## config.mk

```make
export PLATFORM = ihp-sg13g2
export DESIGN_NAME = pipeline_hazard_ctrl
export DESIGN_NICKNAME = d
export VERILOG_FILES = /design/src/rtl/pipeline_hazard_ctrl.sv
export SDC_FILE = /design/constraint.sdc
export NUM_CORES = 1
export LEC_CHECK = 0
export ABC_AREA = 1
export BUFFER_PORTS_ARGS = -buffer_cell sg13g2_buf_4
export CAP_MARGIN = 10
export CORE_UTILIZATION = 46
export CTS_CLUSTER_DIAMETER = 50
export DETAILED_ROUTE_END_ITERATION = 8
export PLACE_DENSITY = 0.71
export SYNTH_ARGS = -nofsm -noshare
export SYNTH_HDL_FRONTEND = slang
export SYNTH_SLANG_ARGS = --single-unit
```

## constraint.sdc

```tcl
create_clock -name clk -period 2 [get_ports clk]
set_input_delay 0.4 -clock clk [delete_from_list [all_inputs] [get_ports clk]]
set_output_delay 0.4 -clock clk [all_outputs]
set_load 0.03 [all_outputs]
```

## src/rtl/pipeline_hazard_ctrl.sv

```systemverilog
// ----------------------------------------------------------------------------
// pipeline_hazard_ctrl
//
// Central stall/flush scheduler for the 5-stage MINI-RISC pipeline. It sits
// beside the decode-stage control unit and decides, every cycle, whether the
// PC, IF/ID and ID/EX registers advance, hold, flush or take a bubble.
//
// Handled situations, highest priority first while running:
//   - taken jump resolved in EX   -> flush IF/ID, bubble ID/EX
//   - load-use interlock          -> freeze PC and IF/ID for one cycle, bubble
//   - MUL/DIV entering EX         -> hold EX for MULDIV_CYCLES cycles in total
//   - HALT entering EX            -> freeze front end until a resume pulse
//
// Ports
//   clk            system clock, rising edge
//   reset          asynchronous, active-high reset
//   id_rs1/id_rs2  source registers of the instruction in ID
//   id_use_rs1/2   ID instruction actually reads rs1 / rs2
//   id_muldiv      ID instruction is MUL or DIV
//   id_halt        ID instruction is HALT
//   ex_rd          destination register of the instruction in EX
//   ex_mem_read    EX instruction is a LOAD
//   ex_jump_taken  jump/branch resolved taken in EX
//   resume         single-cycle pulse releasing the halted state
//   pc_write       PC update enable
//   if_id_write    IF/ID load enable
//   if_id_flush    IF/ID clear to NOP
//   id_ex_bubble   ID/EX loads a NOP
//   ex_hold        EX stage and ID/EX keep their contents
//   muldiv_busy    MUL/DIV occupies EX
//   halted         pipeline halted
//   stall_cycles   saturating count of stalled (non-halted) cycles
// ----------------------------------------------------------------------------
module pipeline_hazard_ctrl #(
    parameter int REG_ADDR_W    = 3,
    parameter int MULDIV_CYCLES = 4,
    parameter int CNT_W         = 16
) (
    input  logic                  clk,
    input  logic                  reset,
    input  logic [REG_ADDR_W-1:0] id_rs1,
    input  logic [REG_ADDR_W-1:0] id_rs2,
    input  logic                  id_use_rs1,
    input  logic                  id_use_rs2,
    input  logic                  id_muldiv,
    input  logic                  id_halt,
    input  logic [REG_ADDR_W-1:0] ex_rd,
    input  logic                  ex_mem_read,
    input  logic                  ex_jump_taken,
    input  logic                  resume,
    output logic                  pc_write,
    output logic                  if_id_write,
    output logic                  if_id_flush,
    output logic                  id_ex_bubble,
    output logic                  ex_hold,
    output logic                  muldiv_busy,
    output logic                  halted,
    output logic [CNT_W-1:0]      stall_cycles
);

    // The down-counter only has to reach MULDIV_CYCLES-1 <= 14.
    localparam int          MD_CNT_W = 4;
    localparam logic [MD_CNT_W-1:0] MD_LOAD = MD_CNT_W'(MULDIV_CYCLES - 1);

    typedef enum logic [1:0] {
        ST_RUN    = 2'd0,
        ST_MULDIV = 2'd1,
        ST_HALTED = 2'd2
    } state_t;

    state_t               state;
    state_t               state_next;
    logic [MD_CNT_W-1:0]  md_cnt;
    logic [MD_CNT_W-1:0]  md_cnt_next;

    // Decoded control before the reset override is applied.
    logic run_pc_write;
    logic run_if_id_write;
    logic run_if_id_flush;
    logic run_id_ex_bubble;
    logic run_ex_hold;
    logic run_muldiv_busy;
    logic run_halted;

    logic load_use;
    logic stall_inc;

    // ------------------------------------------------------------------------
    // Load-use hazard: the LOAD in EX produces a value that the ID
    // instruction needs next cycle, which forwarding cannot supply yet.
    // Register 0 is an ordinary register here, so no zero check.
    // ------------------------------------------------------------------------
    always_comb begin
        load_use = ex_mem_read &&
                   ((id_use_rs1 && (id_rs1 == ex_rd)) ||
                    (id_use_rs2 && (id_rs2 == ex_rd)));
    end

    // ------------------------------------------------------------------------
    // Next-state and control decode.
    // ------------------------------------------------------------------------
    always_comb begin
        // NOTE: every signal written here gets a default first; a path that
        // leaves one unassigned would infer a latch.
        state_next       = state;
        md_cnt_next      = md_cnt;
        run_pc_write     = 1'b1;
        run_if_id_write  = 1'b1;
        run_if_id_flush  = 1'b0;
        run_id_ex_bubble = 1'b0;
        run_ex_hold      = 1'b0;
        run_muldiv_busy  = 1'b0;
        run_halted       = 1'b0;

        unique case (state)
            ST_RUN: begin
                if (ex_jump_taken) begin
                    // The ID instruction is squashed, so its MUL/DIV or HALT
                    // decode must not start anything.
                    run_if_id_flush  = 1'b1;
                    run_id_ex_bubble = 1'b1;
                end else if (load_use) begin
                    run_pc_write     = 1'b0;
                    run_if_id_write  = 1'b0;
                    run_id_ex_bubble = 1'b1;
                end else if (id_muldiv) begin
                    state_next  = ST_MULDIV;
                    md_cnt_next = MD_LOAD;
                end else if (id_halt) begin
                    state_next = ST_HALTED;
                end
            end

            ST_MULDIV: begin
                // The MUL/DIV already spent one EX cycle while still in RUN,
                // so the front end is frozen for MULDIV_CYCLES-1 cycles.
                run_pc_write    = 1'b0;
                run_if_id_write = 1'b0;
                run_ex_hold     = 1'b1;
                run_muldiv_busy = 1'b1;
                md_cnt_next     = md_cnt - 1'b1;
                if (md_cnt == MD_CNT_W'(1)) begin
                    state_next = ST_RUN;
                end
            end

            ST_HALTED: begin
                // Outputs keep the halted values even in the resume cycle;
                // the front end restarts on the following cycle.
                run_pc_write     = 1'b0;
                run_if_id_write  = 1'b0;
                run_id_ex_bubble = 1'b1;
                run_halted       = 1'b1;
                if (resume) begin
                    state_next = ST_RUN;
                end
            end

            default: begin
                state_next  = ST_RUN;
                md_cnt_next = '0;
            end
        endcase
    end

    // ------------------------------------------------------------------------
    // Output stage. Reset is applied combinationally so the pipeline is
    // flushed and frozen the instant reset rises, not at the next edge.
    // ------------------------------------------------------------------------
    always_comb begin
        if (reset) begin
            pc_write     = 1'b0;
            if_id_write  = 1'b0;
            if_id_flush  = 1'b1;
            id_ex_bubble = 1'b1;
            ex_hold      = 1'b0;
            muldiv_busy  = 1'b0;
            halted       = 1'b0;
        end else begin
            pc_write     = run_pc_write;
            if_id_write  = run_if_id_write;
            if_id_flush  = run_if_id_flush;
            id_ex_bubble = run_id_ex_bubble;
            ex_hold      = run_ex_hold;
            muldiv_busy  = run_muldiv_busy;
            halted       = run_halted;
        end
    end

    // Halted cycles are deliberate, not hazards, so they are not counted.
    always_comb begin
        stall_inc = !pc_write && (state != ST_HALTED);
    end

    // ------------------------------------------------------------------------
    // State, MUL/DIV down-counter and performance counter.
    // ------------------------------------------------------------------------
    always_ff @(posedge clk or posedge reset) begin
        if (reset) begin
            // NOTE: sequential state uses non-blocking assignments so every
            // register samples the pre-edge values of the others.
            state  <= ST_RUN;
            md_cnt <= '0;
        end else begin
            state  <= state_next;
            md_cnt <= md_cnt_next;
        end
    end

    always_ff @(posedge clk or posedge reset) begin
        if (reset) begin
            stall_cycles <= '0;
        end else if (stall_inc && (stall_cycles != {CNT_W{1'b1}})) begin
            stall_cycles <= stall_cycles + CNT_W'(1);
        end
    end

`ifndef SYNTHESIS
    // At most one of flush, hold and halted may be active in a cycle.
    always_comb begin
        assert ($onehot0({if_id_flush, ex_hold, halted}))
            else $error("flush/hold/halted overlap");
    end
`endif

endmodule

```

# --- Yosys cells after proc, flatten, opt, wreduce, memory -nomap -nowiden ---
# Index checks and enable logic that the tools add are counted.
classes:
  n_addsub: 2
  eq_ne: 13
  n_mux: 26
  n_bitwise: 1
  reduce_logical: 11
op_table:
  columns: ["operator", "count"]
  rows:
  - ["adder 16 x 1 -> 16 bit, second input constant", 1]
  - ["!= test 16 bit, second input constant", 1]
  - ["2-to-1 mux 1 bit", 13]
  - ["2-to-1 mux 2 bit", 6]
  - ["2-to-1 mux 4 bit", 3]
  - ["!= test 2 bit, second input constant", 6]
  - ["one-hot mux 4 bit (3 select lines)", 1]
  - ["== test 3 bit", 2]
  - ["one-hot mux 2 bit (3 select lines)", 1]
  - ["logical AND 1 bit", 5]
  - ["AND reduction 5 bit", 1]
  - ["== test 4 x 1 -> 1 bit, second input constant", 1]
  - ["one-hot mux 1 bit (2 select lines)", 2]
  - ["AND reduction 4 bit", 1]
  - ["subtractor 4 x 1 -> 4 bit, second input constant", 1]
  - ["!= test 3 bit, second input constant", 1]
  - ["== test 2 x 1 -> 1 bit, second input constant", 1]
  - ["== test 2 bit, second input constant", 1]
  - ["logical NOT 2 bit", 1]
  - ["OR reduction 2 bit", 1]
  - ["logical NOT 1 bit", 1]
  - ["logical OR 1 bit", 1]
  - ["inverter 1 bit", 1]
word_totals:
  ff_bits: 22
  inputBits: 18
  output_inout_bits: 23

# --- Logic depth before layout (Yosys ltp) ---
# Gate-level depths: netlist of run 1.
depth:
  word_depth: 11
  ltp_mapped: 12

# --- Least setup slack after synthesis of run 1 ---
# Ideal clock, no wire load.
synth_timing:
  kind: "input port to output port"
  from: "input reset"
  to: "output id_ex_bubble"
  arrival_ps: 1206
  required_ps: 1600
  slack_ps: 394
  path_stages: 2
  path_cell_list: "inv_1 > nand4_1"
synth_via:
  elab_chain_len: 1
synth_lines:
  columns: ["element", "line", "rtl"]
  rows:
  - ["start: declaration", "40", "input logic reset,"]
  - ["2-to-1 mux 1 bit", "171", "if (reset) begin"]
  - ["end: declaration", "54", "output logic id_ex_bubble,"]
# No other way between the ends.

# --- Worst setup path in the final report of run 1 ---
layout_timing:
  from: "register stall_cycles[0]"
  to: "register stall_cycles[5]"
layout_via:
  elab_chain_len: 2
layout_lines:
  columns: ["element", "line", "rtl"]
  rows:
  - ["start: declaration", "58", "output logic [CNT_W-1:0] stall_cycles"]
  - ["start signal: assignment", "214", "stall_cycles <= stall_cycles + CNT_W'(1);"]
  - ["branches (longest 2 deep; another with adder 16 x 1 -> 16 bit)", null, null]
# Several ways; the timed one is not identified.
# A chain may end at the register's enable or synchronous reset.

==> flow_summary_export.csv, run 1 <==
group,metric,value,unit
floorplanning,io_pins,41,
floorplanning,die_h,106.1,µm
clocking,clk_path_buf_depth,2,
synthesis,synth_xor_area_frac,0.09992,
pwr,seq_power_share,0.508,
sta,hold_viol_final,0,
sta,drv_fanout,0,
route,routed_wl,4199,µm
grt,track_usage,0.05692,
grt,top_usage_layer,"Metal2",
grt,grt_max_degree,9,
layout,final_net_count,226,
critical_path,r2r_end,"stall_cycles[5]",
critical_path,startpoint,"stall_cycles[0]",
synthesis,ys_types,21,
sta,setup_slack,0.3137,ns
layout,layout-drive-gt1-share,0.2404,
floorplanning,placementRows,18,
synthesis,synth_comb_area_leader,"simple AND/OR/NAND/NOR gates",
synthesis,ys_top_cells_by_count,"25 x nand2_1, 23 x inv_1, 22 x dfrbpq_1",
sta,period_share,0.8432,
grt,grt_first_pass_wirelength,7012,µm
layout,final_util,0.6190,
grt,grt_use_metal2,0.1416,
critical_path,cp.arrival,1.74,ns
grt,grt_util_metal4,0,
synthesis,synth_area_leader_cell,"dfrbpq_1",
floorplanning,fp.dieW,106.1,µm
pwr,pwr-share-clk,0.116,
sta,fin_worst_skew,0.004005,ns
critical_path,worstPathCellList,"nand2_2, nor3_2, nand3_1, nor3_2, nand3_1, nor3_2, nand3_1, nand2_2, buf_1, nand2_1, o21ai_1",
synthesis,synthCells,160,
clocking,cts.sinks,22,
route,viasPerCell,5.250,
critical_path,r2r-start,"stall_cycles[0]",
route,drt_iter0_drc,36,
critical_path,cp_max_fo,7,
run,max_cap_violations,0,
floorplanning,start_util,0.4841,
critical_path,critPathKind,"reg -> reg",
route,vias,1092,
pwr,internal-power,1.105,mW
grt,metal3_usage,0.09199,
critical_path,cp-end-kind,"flip-flop",
synthesis,synthFlopType,"dfrbpq_1",
synthesis,yosysMostFrequentCell,"nand2_1",
clocking,worstSkewPairLatency,0.19,ns
synthesis,synth.ff_latch_count,22,
sta,tightestPinTransition,0.2837,ns
critical_path,slowest_stage,"dfrbpq_1",
pwr,p_leak,130.9,nW
sta,hold_slack,0.3040,ns
sta,finalSetupViolCount,0,
placed_design,port_buffers,40,
floorplanning,core_area,4801,µm²
synthesis,muxShareOfSynthArea,0,
run_status,status,"finished, final reports clean",
clocking,htreeDepth,2,
synthesis,yosys-top-cells-area,"dfrbpq_1 46%, nand2_1 7.8%, xnor2_1 5.6%",
route,drt_first_pass_iters,4,
clocking,numCtsBuffers,5,
sta,final_max_slew_viol_count,0,
placed_design,pre_cts_ws,0.3182,ns
route,drc,0,
clocking,cts_setup_buffers,0,
pwr,power,1.628,mW
critical_path,crit_path_start_kind,"flip-flop",
sta,slew_headroom,0.8869,
synthesis,synth_top_area_share,0.4637,
placed_design,hpwl,3515,µm
clocking,root_buffer,"buf_4",
synthesis,netlist_area,2324,µm²
grt,grt_pass1_vias,1207,
sta,fin_crit,1.686,ns
sta,fmax,0.5930,GHz
floorplanning,taps,0,
pwr,swShare,0.3215,
grt,antenna_found_initial,0,
sta,grt_setup_unrepaired,"false",
pwr,p_switching,523.3,µW
layout,diodes,0,
synthesis,syn_nets,178,
critical_path,r2r_cells,11,
floorplanning,dieArea,11250,µm²
critical_path,cp-endpoint,"stall_cycles[5]",
synthesis,synth_compound_area_frac,0.09680,
sta,finalSetupTns,0,ns
route,drtAntennaViolNets,0,
critical_path,worst_ep_required_time,2.05,ns
clocking,cts_tree,"built",
layout,synthToLayoutAreaGrowth,27.87,%
grt,grt_overflow,0,
critical_path,critPathMaxStageDelay,0.24,ns
pwr,irDropWorstVdd,6.127,mV
critical_path,reg2reg_slack,0.31,ns
worst_hold_path,hold_path_class,"reg -> reg",
route,wl_per_cell,20.19,µm
synthesis,ys_seq_area_frac,0.4637,
synthesis,yosys.area_share.simple,0.2631,
pwr,combinationalPowerShare,0.376,
pwr,power_density,547.8,nW/µm²
synthesis,ys_warn_count,1,
synthesis,avgSynthCellArea,14.53,µm²
placed_design,gp_congestion,0.5556,
clocking,cts_hold_buf,0,
clocking,cts_resized,0,
clocking,path_clk_slew,0.04,ns
[cells by family (layout without fill, tap and decap cells)]
logic type	count (synthesis)	in the layout
simple gates	71	71
buf+inv	27	75
compound gates	24	24
flops	22	22
xor+xnor	16	16
[state kept, by name, summed over array words and instances, names as in the netlist]
| signal | count |
|---|---|
| stall_cycles | 16 |
| md_cnt | 4 |
| state | 2 |
[stage by stage]
step	area [µm²]	std cells
after global placement	2889	201
after floorplan	2324	160
after detailed placement	2889	201
after CTS	2972	208
final	2972	208
after global routing	2972	208
[power groups by stage]
stage | Sequential [mW] | Clock [mW] | Combinational, mW
2_1_floorplan | 0.873 | 0 | 0.372
3_3_place_gp | 0.832 | 0 | 0.601
3_5_place_dp | 0.837 | 0 | 0.613
4_1_cts | 0.830 | 0.195 | 0.616
5_1_grt | 0.840 | 0.214 | 0.680
6_report | 0.827 | 0.188 | 0.612
[metal layers]
layer	up-vias	wire [µm]	part of all wire
Metal1	620	-	-
Metal2	458	2364	0.56
Metal3	14	1796	0.43
Metal4	0	39	0.0093
Metal5	-	0	0
[cell type report]
class                   instances  area, µm²
flip-flops and latches         22       1078
multi-input cells             111       1069
repair buffers                 45      616.9
clock inverters                 2      10.89
inverters                      23      125.2
fillers                       263       1829
clock buffers                   5      72.58
[worst max-delay path: cells and delay by family, from the launching register on]
kind,cells,cell delay (ns)
flip-flops,1,0.24
AND/OR/NAND/NOR,9,1.10
buffers and inverters,1,0.16
AO/OA/AOI/OAI,1,0.05
[how the worst min path moves through the flow]
stage	to	cells past startpoint	start
floorplan	md_cnt[3]	2	md_cnt[3]
global placement	stall_cycles[10]	1	stall_cycles[10]
detailed placement	stall_cycles[2]	1	stall_cycles[2]
CTS	stall_cycles[2]	1	stall_cycles[2]
global route	stall_cycles[2]	1	stall_cycles[2]
finish	stall_cycles[2]	1	stall_cycles[2]
[placed cells by master (no fill, tap or decap), drive strengths merged]
cell type  Yosys  layout
o21ai         12      12
xnor2          9       9
nand2b         2       2
nor2          15      15
nor2b          7       7
nand2         27      27
a21oi         10      10
nand3          5       5
and3           3       3
dfrbpq        22      22
inv           23      25
buf            4      50
and2           1       1
nor3           9       9
nand4          2       2
xor2           7       7
a21o           2       2
(Power assumes the default switching activity.)
==> run 2: changes to the inputs <==
- clock period: 2 -> 1.7 ns (I/O delays scaled with it)
==> run 2 against run 1 <==
Effect of this change:
- first-iteration DRC count grew 2.8%
- register-to-register slack lost 0.20 ns
- clock-buffer cell count unchanged
- total power grew 20%
- largest power group unchanged
- die area is the same
- sequential power up 19%
- non-clock buffer count increased by 8
- critical path type unchanged
- clock skew down 0.0026 ns
- clock power rose by 18%
==> flow_summary_export.csv, run 2 (synthesis results as in run 1) <==
group,metric,value,unit
critical_path,reg2reg_slack,0.12,ns
critical_path,r2r-start,"stall_cycles[0]",
critical_path,r2r_cells,10,
clocking,numCtsBuffers,5,
route,drc,0,
placed_design,placed_cells,204,
route,drt_iter0_drc,37,
critical_path,startpoint,"stall_cycles[0]",
route,viasPerCell,5.361,
layout,synthToLayoutAreaGrowth,31.46,%
floorplanning,fp.dieW,106.1,µm
pwr,irDropWorstVdd,4.696,mV
layout,finalInstanceArea,3055,µm²
sta,hold_viol_final,0,
clocking,htreeDepth,2,
sta,final_max_slew_viol_count,0,
clocking,path_clk_slew,0.04,ns
sta,fin_worst_skew,0.001418,ns
critical_path,critPathKind,"reg -> reg",
critical_path,r2r_end,"stall_cycles[9]",
placed_design,gp_congestion,0.5531,
floorplanning,taps,0,
sta,slew_headroom,0.8920,
sta,fin_crit,1.584,ns
floorplanning,start_util,0.4841,
floorplanning,dieArea,11250,µm²
critical_path,cp-end-kind,"flip-flop",
sta,finalSetupViolCount,0,
grt,grt_first_pass_wirelength,6991,µm
grt,antenna_found_initial,0,
worst_hold_path,hold_path_class,"reg -> reg",
floorplanning,placementRows,18,
layout,layout-drive-gt1-share,0.2593,
pwr,power_density,638.6,nW/µm²
grt,grt_max_degree,9,
placed_design,hpwl,3573,µm
layout,final_util,0.6364,
worst_hold_path,holdPathStages,1,
clocking,cts_hold_buf,0,
sta,drv_fanout,0,
clocking,clk_path_buf_depth,2,
critical_path,crit_path_start_kind,"flip-flop",
layout,top_register,"stall_cycles",
pwr,swShare,0.3212,
pwr,pwr-share-clk,0.113,
critical_path,worst_ep_required_time,1.76,ns
grt,grt_overflow,0,
layout,final_net_count,234,
route,vias,1158,
sta,tightestPinTransition,0.2709,ns
run_status,status,"finished, final reports clean",
floorplanning,io_pins,41,
clocking,root_buffer,"buf_4",
pwr,p_leak,128.6,nW
placed_design,pre_cts_ws,0.09099,ns
floorplanning,die_h,106.1,µm
route,drt_first_pass_iters,4,
grt,grt_pass1_vias,1173,
sta,period_share,0.9318,
critical_path,cp-endpoint,"stall_cycles[9]",
sta,fmax,0.6313,GHz
layout,diodes,0,
layout,largest_reg_flops,16,
route,routed_wl,4443,µm
grt,track_usage,0.05777,
clocking,worstSkewPairLatency,0.19,ns
pwr,p_switching,626.7,µW
route,drtAntennaViolNets,0,
route,wl_per_cell,20.57,µm
placed_design,place_area,2912,µm²
layout,instances_no_fill,216,
layout,top_regs,"stall_cycles x16, md_cnt x4, state x2",
sta,setup_slack,0.1160,ns
pwr,combinationalPowerShare,0.384,
clocking,cts_tree,"built",
critical_path,cp_max_fo,8,
clocking,cts.sinks,22,
placed_design,port_buffers,40,
pwr,internal-power,1.324,mW
critical_path,cp.arrival,1.65,ns
floorplanning,core_area,4801,µm²
run,max_cap_violations,0,
pwr,seq_power_share,0.502,
layout,final_common_cell,"buf_4",
layout,mostFrequentLayoutCells,"47 x buf_4, 25 x inv_1, 24 x nand2_1, 20 x dfrbpq_1, 15 x nor2_1",
run 2: changes by cell type in the layout (fill, tap and decap cells not counted), sizes merged:
| cell | change |
|---|---|
| buf | +8 |
run 2: metrics by stage:
| stage | power (mW) | setup TNS, ns | hold slack (ns) |
|---|---|---|---|
| floorplan | 1.465 | 0 | 0.2999 |
| global placement | 1.707 | 0 | 0.2875 |
| detailed placement | 1.720 | 0 | 0.2898 |
| CTS | 1.947 | 0 | 0.3023 |
| global route | 2.078 | -0.2082 | 0.3172 |
| finish | 1.951 | 0 | 0.2958 |
run 2: per-layer routing:
metal	part of all wire	wire length (µm)	up-vias	global-route usage
Metal1	-	-	635	-
Metal2	0.56	2493	515	0.1482
Metal3	0.42	1885	8	0.09001
Metal4	0.015	65	0	0
Metal5	0	0	-	0
run 2: how the worst min path moves through the flow:
stage,start,to,slack (ns)
after global routing,stall_cycles[10],stall_cycles[10],0.32
after CTS,stall_cycles[10],stall_cycles[10],0.30
after floorplan,md_cnt[3],md_cnt[3],0.30
after global placement,stall_cycles[2],stall_cycles[2],0.29
after detailed placement,stall_cycles[7],stall_cycles[7],0.29
final,stall_cycles[10],stall_cycles[10],0.30
run 2: cell type report:
class | count | area, µm²
multi-input combinational | 111 | 1076
clock buffer | 5 | 72.58
inverter | 23 | 125.2
sequential | 22 | 1081
fill | 253 | 1745
timing repair buffer | 53 | 689.5
clock inverter | 2 | 10.89
run 2: critical path: stages (launching register included):
cell and delay [ns]:
dfrbpq_2 0.22, nand2_2 0.08, nor3_2 0.12, nand3_1 0.14, nor3_2 0.14, nand3_1 0.17, nor3_2 0.16, nand3_1 0.15
buf_4 0.13, nand2_1 0.05, nor2b_1 0.10
run 2: power by group through the flow:
stage	registers, mW	logic (mW)	clock network (mW)
2_1_floorplan	1.03	0.437	0
3_3_place_gp	0.977	0.730	0
3_5_place_dp	0.984	0.736	0
4_1_cts	0.977	0.741	0.228
5_1_grt	0.997	0.834	0.247
6_report	0.980	0.750	0.221
run 2: what timing repair did:
action | CTS | global route
setup endpoints to repair | 0 | 12
resized for setup | 0 | 7
setup buffers | 0 | 5
